File: src/rtl/button_conditioner_pkg.sv
// Shared definitions for the pushbutton / tilt front-end.
//   ctrl_state_e  : control FSM encoding (NORMAL, TEST, EXIT)
//   BPULSE_MIN/MAX: legal range of the test-scenario selector
//   next_count    : selector increment that wraps 9 -> 1, never to 0
package button_conditioner_pkg;

    typedef enum logic [1:0] {
        ST_NORMAL = 2'd0,
        ST_TEST   = 2'd1,
        ST_EXIT   = 2'd2
    } ctrl_state_e;

    localparam logic [3:0] BPULSE_MIN = 4'd1;
    localparam logic [3:0] BPULSE_MAX = 4'd9;

    function automatic logic [3:0] next_count(input logic [3:0] c);
        return (c >= BPULSE_MAX) ? BPULSE_MIN : c + 4'd1;
    endfunction

endpackage

File: src/rtl/button_conditioner_debounce.sv
// debounce: 2-FF synchronizer followed by a stable-count debouncer.
//   clk_i   : system clock
//   rst_i   : asynchronous active-high reset
//   raw_i   : raw asynchronous input pin
//   level_o : debounced level, active-high (inverted after sync when INVERT=1)
// The debounced level changes only after the synchronized input has differed
// from it for DEBOUNCE_CYCLES consecutive cycles.
module debounce #(
    parameter int unsigned DEBOUNCE_CYCLES = 500000,
    parameter logic        INVERT          = 1'b0
) (
    input  logic clk_i,
    input  logic rst_i,
    input  logic raw_i,
    output logic level_o
);

    localparam int unsigned CW = (DEBOUNCE_CYCLES > 1) ? $clog2(DEBOUNCE_CYCLES) : 1;
    localparam logic [CW-1:0] CNT_LAST = CW'(DEBOUNCE_CYCLES - 1);

    logic          sync1_q, sync2_q;
    logic          synced;
    logic [CW-1:0] cnt_q, cnt_d;
    logic          level_q, level_d;

    // Synchronizer flops reset to the idle pin level so a released
    // active-low button does not look pressed straight after reset.
    always_ff @(posedge clk_i or posedge rst_i) begin
        if (rst_i) begin
            sync1_q <= INVERT;
            sync2_q <= INVERT;
            cnt_q   <= '0;
            level_q <= 1'b0;
        end else begin
            sync1_q <= raw_i;
            sync2_q <= sync1_q;
            cnt_q   <= cnt_d;
            level_q <= level_d;
        end
    end

    assign synced = sync2_q ^ INVERT;

    always_comb begin
        cnt_d   = '0;
        level_d = level_q;
        if (synced != level_q) begin
            if (cnt_q == CNT_LAST) begin
                level_d = synced;
            end else begin
                cnt_d = cnt_q + CW'(1);
            end
        end
    end

    assign level_o = level_q;

endmodule

File: src/rtl/button_conditioner.sv
// button_conditioner: conditions raw pushbuttons and tilt sensor into the
// command pulses, tilt level and test-mode handshake for the central FSM.
//   clk, rst                      : clock, asynchronous active-high reset
//   btn_{sleep,awake,feed,play,test}_n : raw active-low pushbuttons
//   giro_raw                      : raw active-high tilt sensor
//   botonSleep/Awake/Feed/Play    : single-cycle press pulses (NORMAL only)
//   giro                          : debounced tilt level
//   botonTest                     : high for the whole of test mode
//   BpulseTest                    : test-scenario selector, 0 or 1..9
module button_conditioner
    import button_conditioner_pkg::*;
#(
    parameter int unsigned DEBOUNCE_CYCLES   = 500000,
    parameter int unsigned LONG_PRESS_CYCLES = 250000000,
    parameter int unsigned EXIT_HOLD         = 2
) (
    input  logic       clk,
    input  logic       rst,
    input  logic       btn_sleep_n,
    input  logic       btn_awake_n,
    input  logic       btn_feed_n,
    input  logic       btn_play_n,
    input  logic       btn_test_n,
    input  logic       giro_raw,
    output logic       botonSleep,
    output logic       botonAwake,
    output logic       botonFeed,
    output logic       botonPlay,
    output logic       giro,
    output logic       botonTest,
    output logic [3:0] BpulseTest
);

    localparam int unsigned LW = (LONG_PRESS_CYCLES > 1) ? $clog2(LONG_PRESS_CYCLES) : 1;
    localparam int unsigned EW = (EXIT_HOLD > 1) ? $clog2(EXIT_HOLD) : 1;
    localparam logic [LW-1:0] LONG_LAST = LW'(LONG_PRESS_CYCLES - 1);
    localparam logic [EW-1:0] EXIT_LAST = EW'(EXIT_HOLD - 1);

    // Bit order of the button vectors: {test, play, feed, awake, sleep}
    logic [4:0] btn_lvl;
    logic [4:0] btn_prev_q;
    logic [4:0] btn_edge_q;
    logic       giro_lvl;

    debounce #(.DEBOUNCE_CYCLES(DEBOUNCE_CYCLES), .INVERT(1'b1)) u_db_sleep (
        .clk_i(clk), .rst_i(rst), .raw_i(btn_sleep_n), .level_o(btn_lvl[0]));
    debounce #(.DEBOUNCE_CYCLES(DEBOUNCE_CYCLES), .INVERT(1'b1)) u_db_awake (
        .clk_i(clk), .rst_i(rst), .raw_i(btn_awake_n), .level_o(btn_lvl[1]));
    debounce #(.DEBOUNCE_CYCLES(DEBOUNCE_CYCLES), .INVERT(1'b1)) u_db_feed (
        .clk_i(clk), .rst_i(rst), .raw_i(btn_feed_n), .level_o(btn_lvl[2]));
    debounce #(.DEBOUNCE_CYCLES(DEBOUNCE_CYCLES), .INVERT(1'b1)) u_db_play (
        .clk_i(clk), .rst_i(rst), .raw_i(btn_play_n), .level_o(btn_lvl[3]));
    debounce #(.DEBOUNCE_CYCLES(DEBOUNCE_CYCLES), .INVERT(1'b1)) u_db_test (
        .clk_i(clk), .rst_i(rst), .raw_i(btn_test_n), .level_o(btn_lvl[4]));
    debounce #(.DEBOUNCE_CYCLES(DEBOUNCE_CYCLES), .INVERT(1'b0)) u_db_giro (
        .clk_i(clk), .rst_i(rst), .raw_i(giro_raw), .level_o(giro_lvl));

    ctrl_state_e   state_q, state_d;
    logic [LW-1:0] long_cnt_q, long_cnt_d;
    logic [EW-1:0] exit_cnt_q, exit_cnt_d;
    logic [3:0]    count_q, count_d;
    logic          wait_rel_q, wait_rel_d;
    logic [3:0]    cmd_q, cmd_d;        // {play, feed, awake, sleep}
    logic          test_q, test_d;
    logic [3:0]    bpulse_q, bpulse_d;
    logic          giro_q;

    always_ff @(posedge clk or posedge rst) begin
        if (rst) begin
            btn_prev_q <= '0;
            btn_edge_q <= '0;
            state_q    <= ST_NORMAL;
            long_cnt_q <= '0;
            exit_cnt_q <= '0;
            count_q    <= '0;
            wait_rel_q <= 1'b0;
            cmd_q      <= '0;
            test_q     <= 1'b0;
            bpulse_q   <= '0;
            giro_q     <= 1'b0;
        end else begin
            btn_prev_q <= btn_lvl;
            btn_edge_q <= btn_lvl & ~btn_prev_q;
            state_q    <= state_d;
            long_cnt_q <= long_cnt_d;
            exit_cnt_q <= exit_cnt_d;
            count_q    <= count_d;
            wait_rel_q <= wait_rel_d;
            cmd_q      <= cmd_d;
            test_q     <= test_d;
            bpulse_q   <= bpulse_d;
            giro_q     <= giro_lvl;
        end
    end

    always_comb begin
        state_d    = state_q;
        long_cnt_d = '0;
        exit_cnt_d = '0;
        count_d    = count_q;
        // A low debounced test level always releases the re-arm lock;
        // the state branches below may set it again.
        wait_rel_d = wait_rel_q & btn_lvl[4];
        cmd_d      = '0;

        unique case (state_q)
            ST_NORMAL: begin
                cmd_d = btn_edge_q[3:0];
                if (btn_lvl[4] && !wait_rel_q) begin
                    if (long_cnt_q == LONG_LAST) begin
                        state_d    = ST_TEST;
                        // The press that got us here must be released
                        // before a test pulse can request exit.
                        wait_rel_d = 1'b1;
                    end else begin
                        long_cnt_d = long_cnt_q + LW'(1);
                    end
                end
            end
            ST_TEST: begin
                if (btn_edge_q[3]) begin
                    count_d = next_count(count_q);
                end
                if (btn_edge_q[4] && !wait_rel_q && (count_q != '0)) begin
                    state_d = ST_EXIT;
                end
            end
            ST_EXIT: begin
                wait_rel_d = 1'b1;
                if (exit_cnt_q == EXIT_LAST) begin
                    state_d = ST_NORMAL;
                    count_d = '0;
                end else begin
                    exit_cnt_d = exit_cnt_q + EW'(1);
                end
            end
            default: begin
                state_d = ST_NORMAL;
                count_d = '0;
            end
        endcase

        // Outputs are registered from the next state so they change on the
        // same edge as the state transition.
        test_d   = (state_d == ST_TEST);
        bpulse_d = (state_d == ST_NORMAL) ? 4'd0 : count_d;
    end

    assign botonSleep = cmd_q[0];
    assign botonAwake = cmd_q[1];
    assign botonFeed  = cmd_q[2];
    assign botonPlay  = cmd_q[3];
    assign giro       = giro_q;
    assign botonTest  = test_q;
    assign BpulseTest = bpulse_q;

endmodule

File: config.mk
export PLATFORM = ihp-sg13g2
export DESIGN_NAME = button_conditioner
export DESIGN_NICKNAME = d
export VERILOG_FILES = /design/src/rtl/button_conditioner_pkg.sv /design/src/rtl/button_conditioner_debounce.sv /design/src/rtl/button_conditioner.sv
export SDC_FILE = /design/constraint.sdc
export NUM_CORES = 1
export LEC_CHECK = 0
export ABC_AREA = 0
export BUFFER_PORTS_ARGS = -buffer_cell sg13g2_buf_4
export CAP_MARGIN = 15
export CORE_ASPECT_RATIO = 1.2
export CORE_MARGIN = 20
export CORE_UTILIZATION = 40
export CTS_BUF_LIST = sg13g2_buf_4 sg13g2_buf_8
export CTS_CLUSTER_SIZE = 5
export DETAILED_ROUTE_END_ITERATION = 8
export PLACE_DENSITY = 0.65
export SETUP_SLACK_MARGIN = 0.15
export SYNTH_ARGS = -nofsm -noshare
export SYNTH_HDL_FRONTEND = slang
export SYNTH_SLANG_ARGS = --single-unit
export TNS_END_PERCENT = 20
File: constraint.sdc
create_clock -name clk -period 3.57 [get_ports clk]
set_input_delay 0.1785 -clock clk [delete_from_list [all_inputs] [get_ports clk]]
set_output_delay 0.1785 -clock clk [all_outputs]
set_load 0.01 [all_outputs]
File: ihp-sg13g2_excerpts/config.mk
# Excerpt of ihp-sg13g2/config.mk
# The design's config.mk overrides what is set with ?=.
export DONT_USE_CELLS += \
sg13g2_lgcp_1 \
sg13g2_sighold \
sg13g2_slgcp_1 \
sg13g2_dfrbp_2
export IO_PLACER_V ?= Metal2
export IO_PLACER_H ?= Metal3
export CORE_MARGIN ?= 17.5
export PLACE_DENSITY ?= 0.65
export MIN_ROUTING_LAYER    ?= Metal2
export MAX_ROUTING_LAYER    ?= Metal5
File: ihp-sg13g2_excerpts/tech.lef
# Excerpt of ihp-sg13g2/lef/sg13g2_tech.lef
LAYER Metal1
  TYPE ROUTING ;
  DIRECTION HORIZONTAL ;
  PITCH 0.42 ;
  WIDTH 0.16 ;
END Metal1
LAYER Metal2
  TYPE ROUTING ;
  DIRECTION VERTICAL ;
  PITCH 0.48 ;
  WIDTH 0.20 ;
END Metal2
LAYER Metal3
  TYPE ROUTING ;
  DIRECTION HORIZONTAL ;
  PITCH 0.42 ;
  WIDTH 0.20 ;
END Metal3
LAYER Metal4
  TYPE ROUTING ;
  DIRECTION VERTICAL ;
  PITCH 0.48 ;
  WIDTH 0.20 ;
END Metal4
LAYER Metal5
  TYPE ROUTING ;
  DIRECTION HORIZONTAL ;
  PITCH 0.42 ;
  WIDTH 0.20 ;
END Metal5
# Excerpt of ihp-sg13g2/lef/sg13g2_stdcell.lef
SITE CoreSite
  CLASS CORE ;
  SIZE 0.48 BY 3.78 ;
END CoreSite
File: ihp-sg13g2_excerpts/setRC.tcl
# Excerpt of ihp-sg13g2/setRC.tcl
# Resistance in kohm and capacitance in pF, per um of wire. Final timing uses extracted values instead.
set_layer_rc -layer Metal2 -resistance 2.53519E-03 -capacitance 1.69121E-04
set_layer_rc -layer Metal3 -resistance 1.54329E-03 -capacitance 1.82832E-04
set_layer_rc -layer Metal4 -resistance 6.31424E-04 -capacitance 1.66454E-04
set_layer_rc -layer Metal5 -resistance 6.84051E-04 -capacitance 8.57431E-05
set_wire_rc -signal -resistance 2.07259E-03 -capacitance 1.73072E-04
set_wire_rc -clock -resistance 2.48603E-03 -capacitance 1.44812E-04
File: ihp-sg13g2_excerpts/cells.lib
/* Excerpt of the cell library that the flow read, with its values unchanged. It holds, for a
   selection of cell families, the type with the most instances after synthesis (run 1). It also
   covers part of the worst setup path after synthesis (run 1). Delay tables are given for some arcs
   of that path. Where several tables fit an arc's edges, the slowest sets its delay; tables that
   set no delay on this path are left out. Further tables are examples, with their first few index
   points only. Everything else is left out. */
/* ihp-sg13g2/lib/sg13g2_stdcell_typ_1p20V_25C.lib */
library (sg13g2_stdcell_typ_1p20V_25C) {
  delay_model : table_lookup;
  capacitive_load_unit (1,pf);
  leakage_power_unit : "1pW";
  time_unit : "1ns";
  voltage_unit : "1V";
  nom_temperature : 25;
  nom_voltage : 1.2;
  operating_conditions (sg13g2_stdcell_typ_1p20V_25C) {
    process : 1;
    temperature : 25;
    voltage : 1.2;
  }
  lu_table_template (TIMING_DELAY_7x7ds1) {
    variable_1 : input_net_transition;
    variable_2 : total_output_net_capacitance;
  }
  power_lut_template (passive_POWER_7x1ds1) {
    variable_1 : input_transition_time;
  }
  cell (sg13g2_and4_1) {
    area : 14.5152;
    pin (X) {
      direction : "output";
      function : "(A*B*C*D)";
      timing () {
        related_pin : "B";
        timing_sense : positive_unate;
        timing_type : combinational;
        cell_rise (TIMING_DELAY_7x7ds1) {
          index_1 ("0.0186, 0.0966, 0.174, 0.3294, 0.6408, 1.263, 2.5074");
          index_2 ("0.001, 0.0234, 0.039, 0.0648, 0.108, 0.18, 0.3");
          values ( \
            "0.127583, 0.210797, 0.255763, 0.328406, 0.44857, 0.647727, 0.979931", \
            "0.157046, 0.240545, 0.285983, 0.35858, 0.478557, 0.678141, 1.0117", \
            "0.18056, 0.26552, 0.311143, 0.383898, 0.504006, 0.703886, 1.036", \
            "0.217087, 0.304998, 0.350972, 0.42413, 0.544678, 0.744496, 1.07682", \
            "0.270831, 0.3647, 0.411112, 0.48413, 0.604255, 0.804193, 1.13718", \
            "0.345623, 0.453648, 0.501508, 0.574126, 0.69408, 0.894551, 1.22651", \
            "0.453219, 0.583462, 0.636456, 0.712449, 0.833553, 1.03429, 1.36555" \
          );
        }
      }
    }
    pin (A) {
      direction : "input";
      capacitance : 0.00236977;
      rise_capacitance : 0.0023564;
      fall_capacitance : 0.00238314;
    }
    pin (B) {
      direction : "input";
      capacitance : 0.00249579;
      rise_capacitance : 0.00253026;
      fall_capacitance : 0.00246131;
    }
    pin (C) {
      direction : "input";
      capacitance : 0.00249119;
      rise_capacitance : 0.00253497;
      fall_capacitance : 0.00244741;
    }
    pin (D) {
      direction : "input";
      capacitance : 0.00249915;
      rise_capacitance : 0.00255237;
      fall_capacitance : 0.00244592;
    }
  }
  cell (sg13g2_dfrbpq_1) {
    area : 48.9888;
    cell_leakage_power : 510.516;
    pin (Q) {
      direction : "output";
      function : "IQ";
    }
    pin (CLK) {
      direction : "input";
      capacitance : 0.00276968;
      rise_capacitance : 0.00296935;
      fall_capacitance : 0.00253673;
      internal_power () {
        rise_power (passive_POWER_7x1ds1) {
          index_1 ("0.0186, 0.0966");
          values ( \
            "0.0110468, 0.0106605" \
          );
        }
      }
    }
    pin (D) {
      direction : "input";
      capacitance : 0.00141962;
      rise_capacitance : 0.00140953;
      fall_capacitance : 0.00142972;
    }
    pin (RESET_B) {
      direction : "input";
      capacitance : 0.00508666;
      rise_capacitance : 0.00509659;
      fall_capacitance : 0.00507838;
    }
    ff (IQ,IQN) {
      clear : "RESET_B'";
      clocked_on : "CLK";
      next_state : "D";
    }
  }
  cell (sg13g2_inv_1) {
    area : 5.4432;
    cell_leakage_power : 63.0032;
    pin (Y) {
      direction : "output";
      function : "!(A)";
    }
    pin (A) {
      direction : "input";
      capacitance : 0.00286745;
      rise_capacitance : 0.0029192;
      fall_capacitance : 0.00281571;
    }
  }
  cell (sg13g2_nand2_1) {
    area : 7.2576;
    cell_leakage_power : 81.2456;
    pin (Y) {
      direction : "output";
      function : "!(A*B)";
    }
    pin (A) {
      direction : "input";
      capacitance : 0.00288593;
      rise_capacitance : 0.00292764;
      fall_capacitance : 0.00284422;
    }
    pin (B) {
      direction : "input";
      capacitance : 0.00297812;
      rise_capacitance : 0.00309603;
      fall_capacitance : 0.0028602;
    }
  }
  cell (sg13g2_nand4_1) {
    area : 10.8864;
    pin (Y) {
      direction : "output";
      function : "!(A*B*C*D)";
      timing () {
        related_pin : "B";
        timing_sense : negative_unate;
        timing_type : combinational;
        cell_fall (TIMING_DELAY_7x7ds1) {
          index_1 ("0.0186, 0.0966, 0.174, 0.3294, 0.6408, 1.263, 2.5074");
          index_2 ("0.001, 0.0234, 0.039, 0.0648, 0.108, 0.18, 0.3");
          values ( \
            "0.0712232, 0.249198, 0.371532, 0.573904, 0.912287, 1.4768, 2.41725", \
            "0.0971045, 0.281225, 0.404159, 0.607289, 0.945852, 1.51009, 2.45048", \
            "0.115536, 0.311595, 0.435433, 0.638403, 0.97753, 1.54208, 2.48256", \
            "0.142168, 0.366828, 0.495835, 0.701153, 1.0408, 1.60588, 2.54714", \
            "0.179651, 0.458491, 0.602686, 0.821321, 1.16821, 1.73442, 2.67545", \
            "0.235331, 0.597597, 0.774187, 1.02576, 1.4034, 1.98936, 2.93715", \
            "0.322433, 0.80121, 1.02814, 1.34115, 1.78887, 2.44142, 3.4374" \
          );
        }
      }
    }
    pin (A) {
      direction : "input";
      capacitance : 0.00287103;
      rise_capacitance : 0.00290247;
      fall_capacitance : 0.00283958;
    }
    pin (B) {
      direction : "input";
      capacitance : 0.00301034;
      rise_capacitance : 0.00310698;
      fall_capacitance : 0.00291369;
    }
    pin (C) {
      direction : "input";
      capacitance : 0.00302907;
      rise_capacitance : 0.00313842;
      fall_capacitance : 0.00291972;
    }
    pin (D) {
      direction : "input";
      capacitance : 0.00299934;
      rise_capacitance : 0.00312127;
      fall_capacitance : 0.00287742;
    }
  }
  cell (sg13g2_nor2_1) {
    area : 7.2576;
    cell_leakage_power : 82.9235;
    pin (Y) {
      direction : "output";
      function : "!(A+B)";
    }
    pin (A) {
      direction : "input";
      capacitance : 0.00304068;
      rise_capacitance : 0.00301218;
      fall_capacitance : 0.00306918;
    }
    pin (B) {
      direction : "input";
      capacitance : 0.00291906;
      rise_capacitance : 0.00299277;
      fall_capacitance : 0.00284534;
    }
  }
  cell (sg13g2_xnor2_1) {
    area : 14.5152;
    cell_leakage_power : 194.767;
    pin (Y) {
      direction : "output";
      function : "!(A^B)";
      timing () {
        related_pin : "B";
        timing_sense : positive_unate;
        timing_type : combinational;
        when : "A";
        cell_rise (TIMING_DELAY_7x7ds1) {
          index_1 ("0.0186, 0.0966, 0.174, 0.3294, 0.6408, 1.263, 2.5074");
          index_2 ("0.001, 0.0234, 0.039, 0.0648, 0.108, 0.18, 0.3");
          values ( \
            "0.0680719, 0.134896, 0.177704, 0.248856, 0.36832, 0.567506, 0.899342", \
            "0.100331, 0.168662, 0.211868, 0.283028, 0.402285, 0.601294, 0.933372", \
            "0.121679, 0.190904, 0.234317, 0.305513, 0.424818, 0.623668, 0.955764", \
            "0.151833, 0.223555, 0.266759, 0.337825, 0.457747, 0.656362, 0.988317", \
            "0.193827, 0.272249, 0.315637, 0.386263, 0.505466, 0.704191, 1.03646", \
            "0.248798, 0.339586, 0.384086, 0.45566, 0.573466, 0.77121, 1.1025", \
            "0.320612, 0.432492, 0.480335, 0.552726, 0.672576, 0.87284, 1.20327" \
          );
        }
      }
    }
    pin (A) {
      direction : "input";
      capacitance : 0.00562179;
      rise_capacitance : 0.00565498;
      fall_capacitance : 0.0055886;
    }
    pin (B) {
      direction : "input";
      capacitance : 0.00508831;
      rise_capacitance : 0.00510961;
      fall_capacitance : 0.00506701;
    }
  }
}
# The excerpt's cells in the synthesized netlist (run 1)
# cell n total_area_um2
set synth_cells_by_type {}
lappend synth_cells_by_type {dfrbpq_1 187 9160.9}
lappend synth_cells_by_type {nor2_1 167 1212.0}
lappend synth_cells_by_type {xnor2_1 93 1349.9}
lappend synth_cells_by_type {inv_1 48 261.3}
lappend synth_cells_by_type {nand2_1 41 297.6}
lappend synth_cells_by_type {nand4_1 23 250.4}
lappend synth_cells_by_type {and4_1 22 319.3}
lappend synth_cells_by_type {{types not in the excerpt (25)} 259 2803.2}
lappend synth_cells_by_type {{all cells} 840 15654.6}

# Cell delays on the worst setup path before layout (run 1)
# No wires, ideal clock.
dict set report synth_path_start {
  path_kind {register to register}
  launch_clk_at_ns 0.0000
}
# cell pins edges input_slew_ns fanout load_pF cell_delay_ns
set synth_arcs {}
lappend synth_arcs {dfrbpq_1 {CLK to Q} {rise to rise} 0.0000 1 0.0087 0.1698}
lappend synth_arcs {buf_8 {A to X} {rise to rise} 0.0467 6 0.0200 0.0770}
lappend synth_arcs {and4_1 {B to X} {rise to rise} 0.0248 1 0.0027 0.1361}
lappend synth_arcs {buf_2 {A to X} {rise to rise} 0.0381 6 0.0195 0.0938}
lappend synth_arcs {nand4_1 {B to Y} {rise to fall} 0.0515 2 0.0066 0.1269}
lappend synth_arcs {buf_4 {A to X} {fall to fall} 0.1144 10 0.0357 0.1302}
lappend synth_arcs {nor4_2 {B to Y} {fall to rise} 0.0444 1 0.0051 0.1395}
lappend synth_arcs {xnor2_1 {B to Y} {rise to rise} 0.1215 1 0.0030 0.1133}
lappend synth_arcs {nor2_1 {B to Y} {rise to fall} 0.0720 1 0.0014 0.0378}
dict set report synth_path_end {
  t_arrival_ns 1.0244
  t_required_ns 3.4499
  setup_slack_ns 2.4255
}

==> results.py, run 1 <==
metrics = {
    "floorplanning": {
        "start_util": 0.4109,
        "tap_cells": 0,
        "die_y_um": 256.7,
        "dieArea_um2": 56630,
        "placementRows": 56,
        "fp.coreArea_um2": 38100,
        "io_pins": 18,
        "die_x_um": 220.6,
    },
    "yosys": {
        "syn_avg_cell_area_um2": 18.64,
        "syn_nets": 848,
        "synth.top_cells.by_area": "dfrbpq_1 (59%), xnor2_1 (8.6%), nor2_1 (7.7%)",
        "postSynthCellCount": 840,
        "synth.most_common_cell": "dfrbpq_1",
        "yosysSeqAreaShare": 0.5852,
        "ys.flop_type": "dfrbpq_1",
        "synthDominantCellAreaShare": 0.5852,
        "ys_seq_elements": 187,
        "synth_commonest_cells": "dfrbpq_1 (187), nor2_1 (167), xnor2_1 (93)",
        "yosys_warnings": 1,
        "yosysUniqueCellTypes": 32,
        "synth.largest_area_cell": "dfrbpq_1",
        "synth_area_um2": 15650,
    },
    "detailed_routing": {
        "dr_total_vias": 5573,
        "wl_per_cell_um": 21.53,
        "viasPerCell": 6.084,
        "post-route-drc-count": 0,
        "dr.first_iter.drc_count": 222,
        "antenna_left": 0,
        "routed_wl_mm": 19.72,
        "dr.pass1.iters": 4,
    },
    "run_status": {
        "status": "finished with violations",
        "violations": "fanout limit",
    },
    "clocking": {
        "cts.sink_count": 187,
        "cts-root-buf": "buf_8",
        "clkSlewWorstSetupHoldPaths_ns": 0.03,
        "cts_max_level": 5,
        "clk_latency_ns": 0.31,
        "cts_setup_buffers": 0,
        "cts_tree": "done",
        "cts_buffers": 49,
        "ctsLongestPathBuffers": 3,
    },
    "timing": {
        "fin_setup_tns_ns": 0,
        "slew_viol_final": 0,
        "relSlewSlack": 0.8673,
        "setup_viol": 0,
        "maxClockFrequency_mhz": 680.5,
        "skew_ns": 0.008051,
        "hold_violations": 0,
        "fin_crit_sh": 0.4116,
        "worstMarginPinSlew_ns": 0.3327,
        "rsz0062_at_grt": "no",
        "drv_fanout": 1,
        "fin_ws_ns": 2.100,
        "period_needed_ns": 1.470,
    },
    "global_route": {
        "top_usage_layer": "Metal2",
        "grt.overflow.total": 0,
        "grt_use_metal3": 0.07300,
        "first_global_vias": 5843,
        "use_metal4": 0,
        "grt_use_total": 0.04884,
        "antenna_found_initial": 0,
        "grt_max_degree": 17,
        "grt_pass1_wl_mm": 33.82,
        "gr-usage-metal2": 0.1284,
    },
    "placement": {
        "dpl.hpwl_mm": 13.84,
        "post-place-ws_ns": 2.099,
        "place_area_um2": 15830,
        "io_buffers": 17,
        "place_congestion": 0.4616,
    },
    "power_and_ir_drop": {
        "power.density_nw_per_um2": 264.6,
        "p_total_mw": 4.527,
        "vdd_drop_max_mv": 4.261,
        "leakagePower_nw": 1394,
    },
    "worst_setup_path": {
        "r2r-end": "long_cnt_q[27]",
        "cp.depth": 6,
        "crit_chain": "and4_1, nand4_1, buf_1, nor4_1, xnor2_1, nor2_1",
        "cp_slowest_cell": "nand4_1",
        "path_buf_inv": 1,
        "cp_max_fo": 8,
        "start_kind": "flip-flop",
        "timing.rr.start": "long_cnt_q[0]",
        "worstSetupEndpointType": "flip-flop",
        "critical_path_class": "flip-flop to flip-flop",
        "crit_path_max_incr_delay_ns": 0.26,
        "ff2ff_setup_slack_ns": 2.10,
        "crit_family": "simple AND/OR/NAND/NOR gates",
        "arrival_ns": 1.66,
        "r2r_cells": 6,
        "cp.required_ns": 3.76,
    },
    "finish": {
        "syn_to_final_growth_pct": 9.272,
        "fillCellCount": 2215,
        "area.sequential_um2": 9161,
        "diodes": 0,
        "drive_gt1_frac": 0.07969,
        "design_area_um2": 17110,
        "final_nets": 921,
        "multi_input_area_um2": 5857,
    },
    "worst_hold_path": {
        "hold_class": "input port to async pin",
    },
    "run": {
        "maxCapViolCount": 0,
    },
}
==> routing by layer <==
metal   wire [um]  vias up
Metal2      11490     2465
Metal4        141        2
Metal1          -     3055
Metal3       8087       51
Metal5          4        -
==> cells in the final DEF, fill, tap and decap left out, types with 27 or more instances in the layout <==
cell and instances:
buf_8 49, nand3_1 34, buf_1 41, nor2_1 167
nor4_1 27, xor2_1 43, xnor2_1 93, inv_1 52
dfrbpq_1 187, nand2_1 41
==> per-stage QoR <==
step / utilization / cells / hold slack (ns)
5_1_grt: 0.4490 / 916 / 0.09286
3_3_place_gp: 0.4153 / 856 / 0.1844
3_5_place_dp: 0.4153 / 856 / 0.1842
4_1_cts: 0.4490 / 916 / 0.1237
2_1_floorplan: - / 840 / 0.1836
6_report: 0.4490 / 916 / 0.1335
==> worst max path at each step <==
stage / from / end / slack (ns)
4_1_cts: long_cnt_q[0] / long_cnt_q[27] / 2.11
3_3_place_gp: long_cnt_q[0] / long_cnt_q[27] / 2.14
3_5_place_dp: rst / u_db_giro.cnt_q[18] / 2.10
2_1_floorplan: rst / BpulseTest[0] / 1.57
5_1_grt: long_cnt_q[0] / long_cnt_q[27] / 1.96
6_report: long_cnt_q[0] / long_cnt_q[27] / 2.10
==> state kept, by name (all words and copies together) (netlist names), 4 cells and up <==
name and cells:
u_db_sleep.cnt_q 19, btn_prev_q 5, cmd_q 4, long_cnt_q 28
u_db_giro.cnt_q 19, BpulseTest 4, u_db_test.cnt_q 19, u_db_play.cnt_q 19
u_db_awake.cnt_q 19, count_q 4, u_db_feed.cnt_q 19, btn_edge_q 5
==> logic make-up (layout without fill, tap and decap cells) <==
group                  Yosys count  count (layout)  synth area share
buffers and inverters           90             166           0.04068
AND/OR/NAND/NOR                403             403            0.2296
XOR/XNOR                       136             136            0.1261
AO/OA/AOI/OAI                   18              18           0.01147
flip-flops                     187             187            0.5852
multiplexers                     6               6          0.006954
==> layout make-up <==
| type | count | area share |
|---|---|---|
| inverter | 48 | 0.01538 |
| clock inverter | 5 | 0.001591 |
| timing repair buffer | 64 | 0.03755 |
| clock buffer | 49 | 0.06756 |
| multi-input combinational | 563 | 0.3424 |
| sequential | 187 | 0.5355 |
==> timing repair <==
item,4_1_cts,5_1_grt
hold endpoints to repair,6,0
resized for setup,0,0
hold buffers,6,0
setup endpoints to repair,0,0
==> power breakdown <==
part	switching [mW]	total, mW	internal (mW)
Combinational	0.0460	0.0699	0.0238
Sequential	0.0122	2.87	2.86
Clock	0.578	1.59	1.01
Total	0.637	4.53	3.89
Power figures use the tool's default switching activity.
==> run 2, diff against run 1 <==
clock period = 1.21 ns   (was 3.57 ns; I/O delays follow)
==> run 2 against run 1 <==
Against the previous run:
- the run still ends with fanout limit unresolved
- power rose to 3.0 times the previous value
- via count up 6.9%
- non-clock buffer count up 102
- worst hold slack better by 0.058 ns
- clock power rose to 2.9 times the previous value
- sequential power rose to 2.9 times the previous value
- combinational power rose to 3.7 times the previous value
- cell area up 7.0%
- setup slack worse by 2.0 ns
- wire length up 9.7%
- critical endpoint is now u_db_play.cnt_q[18]
- largest power group unchanged
- highest routed layer is now Metal4
==> results.py, run 2 (synthesized netlist as in run 1, its figures left out) <==
metrics = {
    "worst_setup_path": {
        "r2r-end": "u_db_play.cnt_q[18]",
        "critical_path_class": "flip-flop to flip-flop",
        "cp.required_ns": 1.40,
        "ff2ff_setup_slack_ns": 0.10,
        "cp-endpoint": "u_db_play.cnt_q[18]",
        "crit_family": "simple AND/OR/NAND/NOR gates",
        "crit_path_max_incr_delay_ns": 0.23,
        "cp_slowest_cell": "and4_2",
        "cp_max_fo": 5,
        "worstSetupEndpointType": "flip-flop",
        "cp.depth": 5,
        "path_buf_inv": 0,
        "crit_chain": "and4_1, and4_2, nand2_2, or3_1, a21oi_1",
        "r2r_cells": 5,
        "start_kind": "flip-flop",
        "arrival_ns": 1.30,
        "startpoint": "u_db_play.cnt_q[1]",
        "timing.rr.start": "u_db_play.cnt_q[1]",
    },
    "clocking": {
        "cts_buffers": 49,
        "clk_latency_ns": 0.31,
        "cts_max_level": 5,
        "ctsLongestPathBuffers": 3,
        "clkSlewWorstSetupHoldPaths_ns": 0.03,
        "cts.sink_count": 187,
        "cts_tree": "done",
        "cts-root-buf": "buf_8",
    },
    "floorplanning": {
        "placementRows": 56,
        "io_pins": 18,
        "die_x_um": 220.6,
        "tap_cells": 0,
        "start_util": 0.4109,
        "die_y_um": 256.7,
        "dieArea_um2": 56630,
        "fp.coreArea_um2": 38100,
    },
    "finish": {
        "syn_to_final_growth_pct": 16.93,
        "final_nets": 1023,
        "top_register": "long_cnt_q",
        "fillCellCount": 2145,
        "largest_reg_flops": 28,
        "mostFrequentLayoutCell": "dfrbpq_1",
        "drive_gt1_frac": 0.1601,
        "multi_input_area_um2": 6069,
        "final_core_util": 0.4804,
        "design_area_um2": 18310,
        "area.sequential_um2": 9214,
        "diodes": 0,
        "final_cell_mix": "dfrbpq_1 (158), nor2_1 (156), buf_1 (116)",
    },
    "timing": {
        "slew_viol_final": 0,
        "period_needed_ns": 1.108,
        "hold_violations": 0,
        "setup_viol": 0,
        "fin_crit_sh": 0.9157,
        "relSlewSlack": 0.9012,
        "fin_ws_ns": 0.1020,
        "drv_fanout": 1,
        "skew_ns": 0.01745,
        "worstMarginPinSlew_ns": 0.2476,
        "rsz0062_at_grt": "yes",
        "fin_setup_tns_ns": 0,
        "maxClockFrequency_mhz": 902.5,
    },
    "global_route": {
        "grt_max_degree": 17,
        "grt_use_total": 0.05174,
        "grt_pass1_wl_mm": 35.65,
        "grt.overflow.total": 0,
        "antenna_found_initial": 0,
        "first_global_vias": 6101,
    },
    "power_and_ir_drop": {
        "p_comb_frac": 0.019,
        "p_int_mw": 11.51,
        "seq_power_share": 0.632,
        "p_total_mw": 13.39,
        "p_clk_frac": 0.349,
        "switchingPower_mw": 1.881,
        "p_sw_frac": 0.1404,
        "power.density_nw_per_um2": 731.6,
        "leakagePower_nw": 1341,
        "vdd_drop_max_mv": 6.401,
    },
    "placement": {
        "io_buffers": 17,
        "place_area_um2": 16320,
        "post-place-ws_ns": 0.04333,
        "place_congestion": 0.4590,
        "dpl.hpwl_mm": 14.84,
    },
    "detailed_routing": {
        "antenna_left": 0,
        "wl_metal2_mm": 13.12,
        "metal3_length_mm": 8.200,
        "dr.first_iter.drc_count": 258,
        "metal4_length_um": 318,
        "wl_per_cell_um": 21.26,
        "dr.pass1.iters": 4,
        "viasPerCell": 5.852,
        "dr_total_vias": 5957,
        "highest_layer": "Metal4",
        "post-route-drc-count": 0,
        "routed_wl_mm": 21.64,
    },
    "run_status": {
        "violations": "fanout limit",
        "status": "finished with violations",
    },
    "worst_hold_path": {
        "hold_class": "flip-flop to flip-flop",
    },
    "run": {
        "maxCapViolCount": 0,
    },
}
==> run 2: repair_timing <==
item                                    in CTS  in global routing
endpoints found under the setup margin      83                110
setup buffers                               14                 29
gates resized for setup                     28                 51
pin swaps                                   25                 30
hold buffers                                 7                  0
hold endpoints to repair                     7                  0
==> run 2: power groups by stage <==
| stage | clock (mW) | sequential (mW) | combinational (mW) |
|---|---|---|---|
| after global routing | 5.03 | 8.46 | 0.286 |
| after detailed placement | 0 | 8.53 | 0.237 |
| after global placement | 0 | 8.53 | 0.233 |
| after CTS | 4.77 | 8.45 | 0.257 |
| final | 4.67 | 8.46 | 0.256 |
| after floorplan | 0 | 8.53 | 0.134 |
==> run 2: worst min path at each step <==
stage | start | end | slack (ns) | depth (start not counted)
after detailed placement | giro_raw | u_db_giro.sync1_q | 0.15 | 1
after global placement | giro_raw | u_db_giro.sync1_q | 0.15 | 1
after global routing | btn_sleep_n | u_db_sleep.sync1_q | 0.17 | 3
final | u_db_awake.sync1_q | u_db_awake.sync2_q | 0.19 | 0
after CTS | u_db_awake.sync1_q | u_db_awake.sync2_q | 0.19 | 0
after floorplan | giro_raw | u_db_giro.sync1_q | 0.09 | 0
==> run 2: area by class of cell <==
type / count / area share
clock buffers: 49 / 0.06314
clock inverters: 5 / 0.001487
inverters: 48 / 0.01497
multi-input cells: 563 / 0.3315
flip-flops and latches: 187 / 0.5033
repair buffers: 166 / 0.08554
==> run 2: metrics by stage <==
| step | hold WS (ns) | cells |
|---|---|---|
| after floorplan | 0.09273 | 840 |
| after global placement | 0.1534 | 913 |
| after detailed placement | 0.1545 | 914 |
| after CTS | 0.1919 | 989 |
| after global routing | 0.1749 | 1018 |
| final | 0.1914 | 1018 |
==> run 2: layer usage <==
layer	global-route usage	vias up
Metal3	0.07226	67
Metal5	0	-
Metal1	-	3268
Metal4	0.0003903	0
Metal2	0.1422	2622
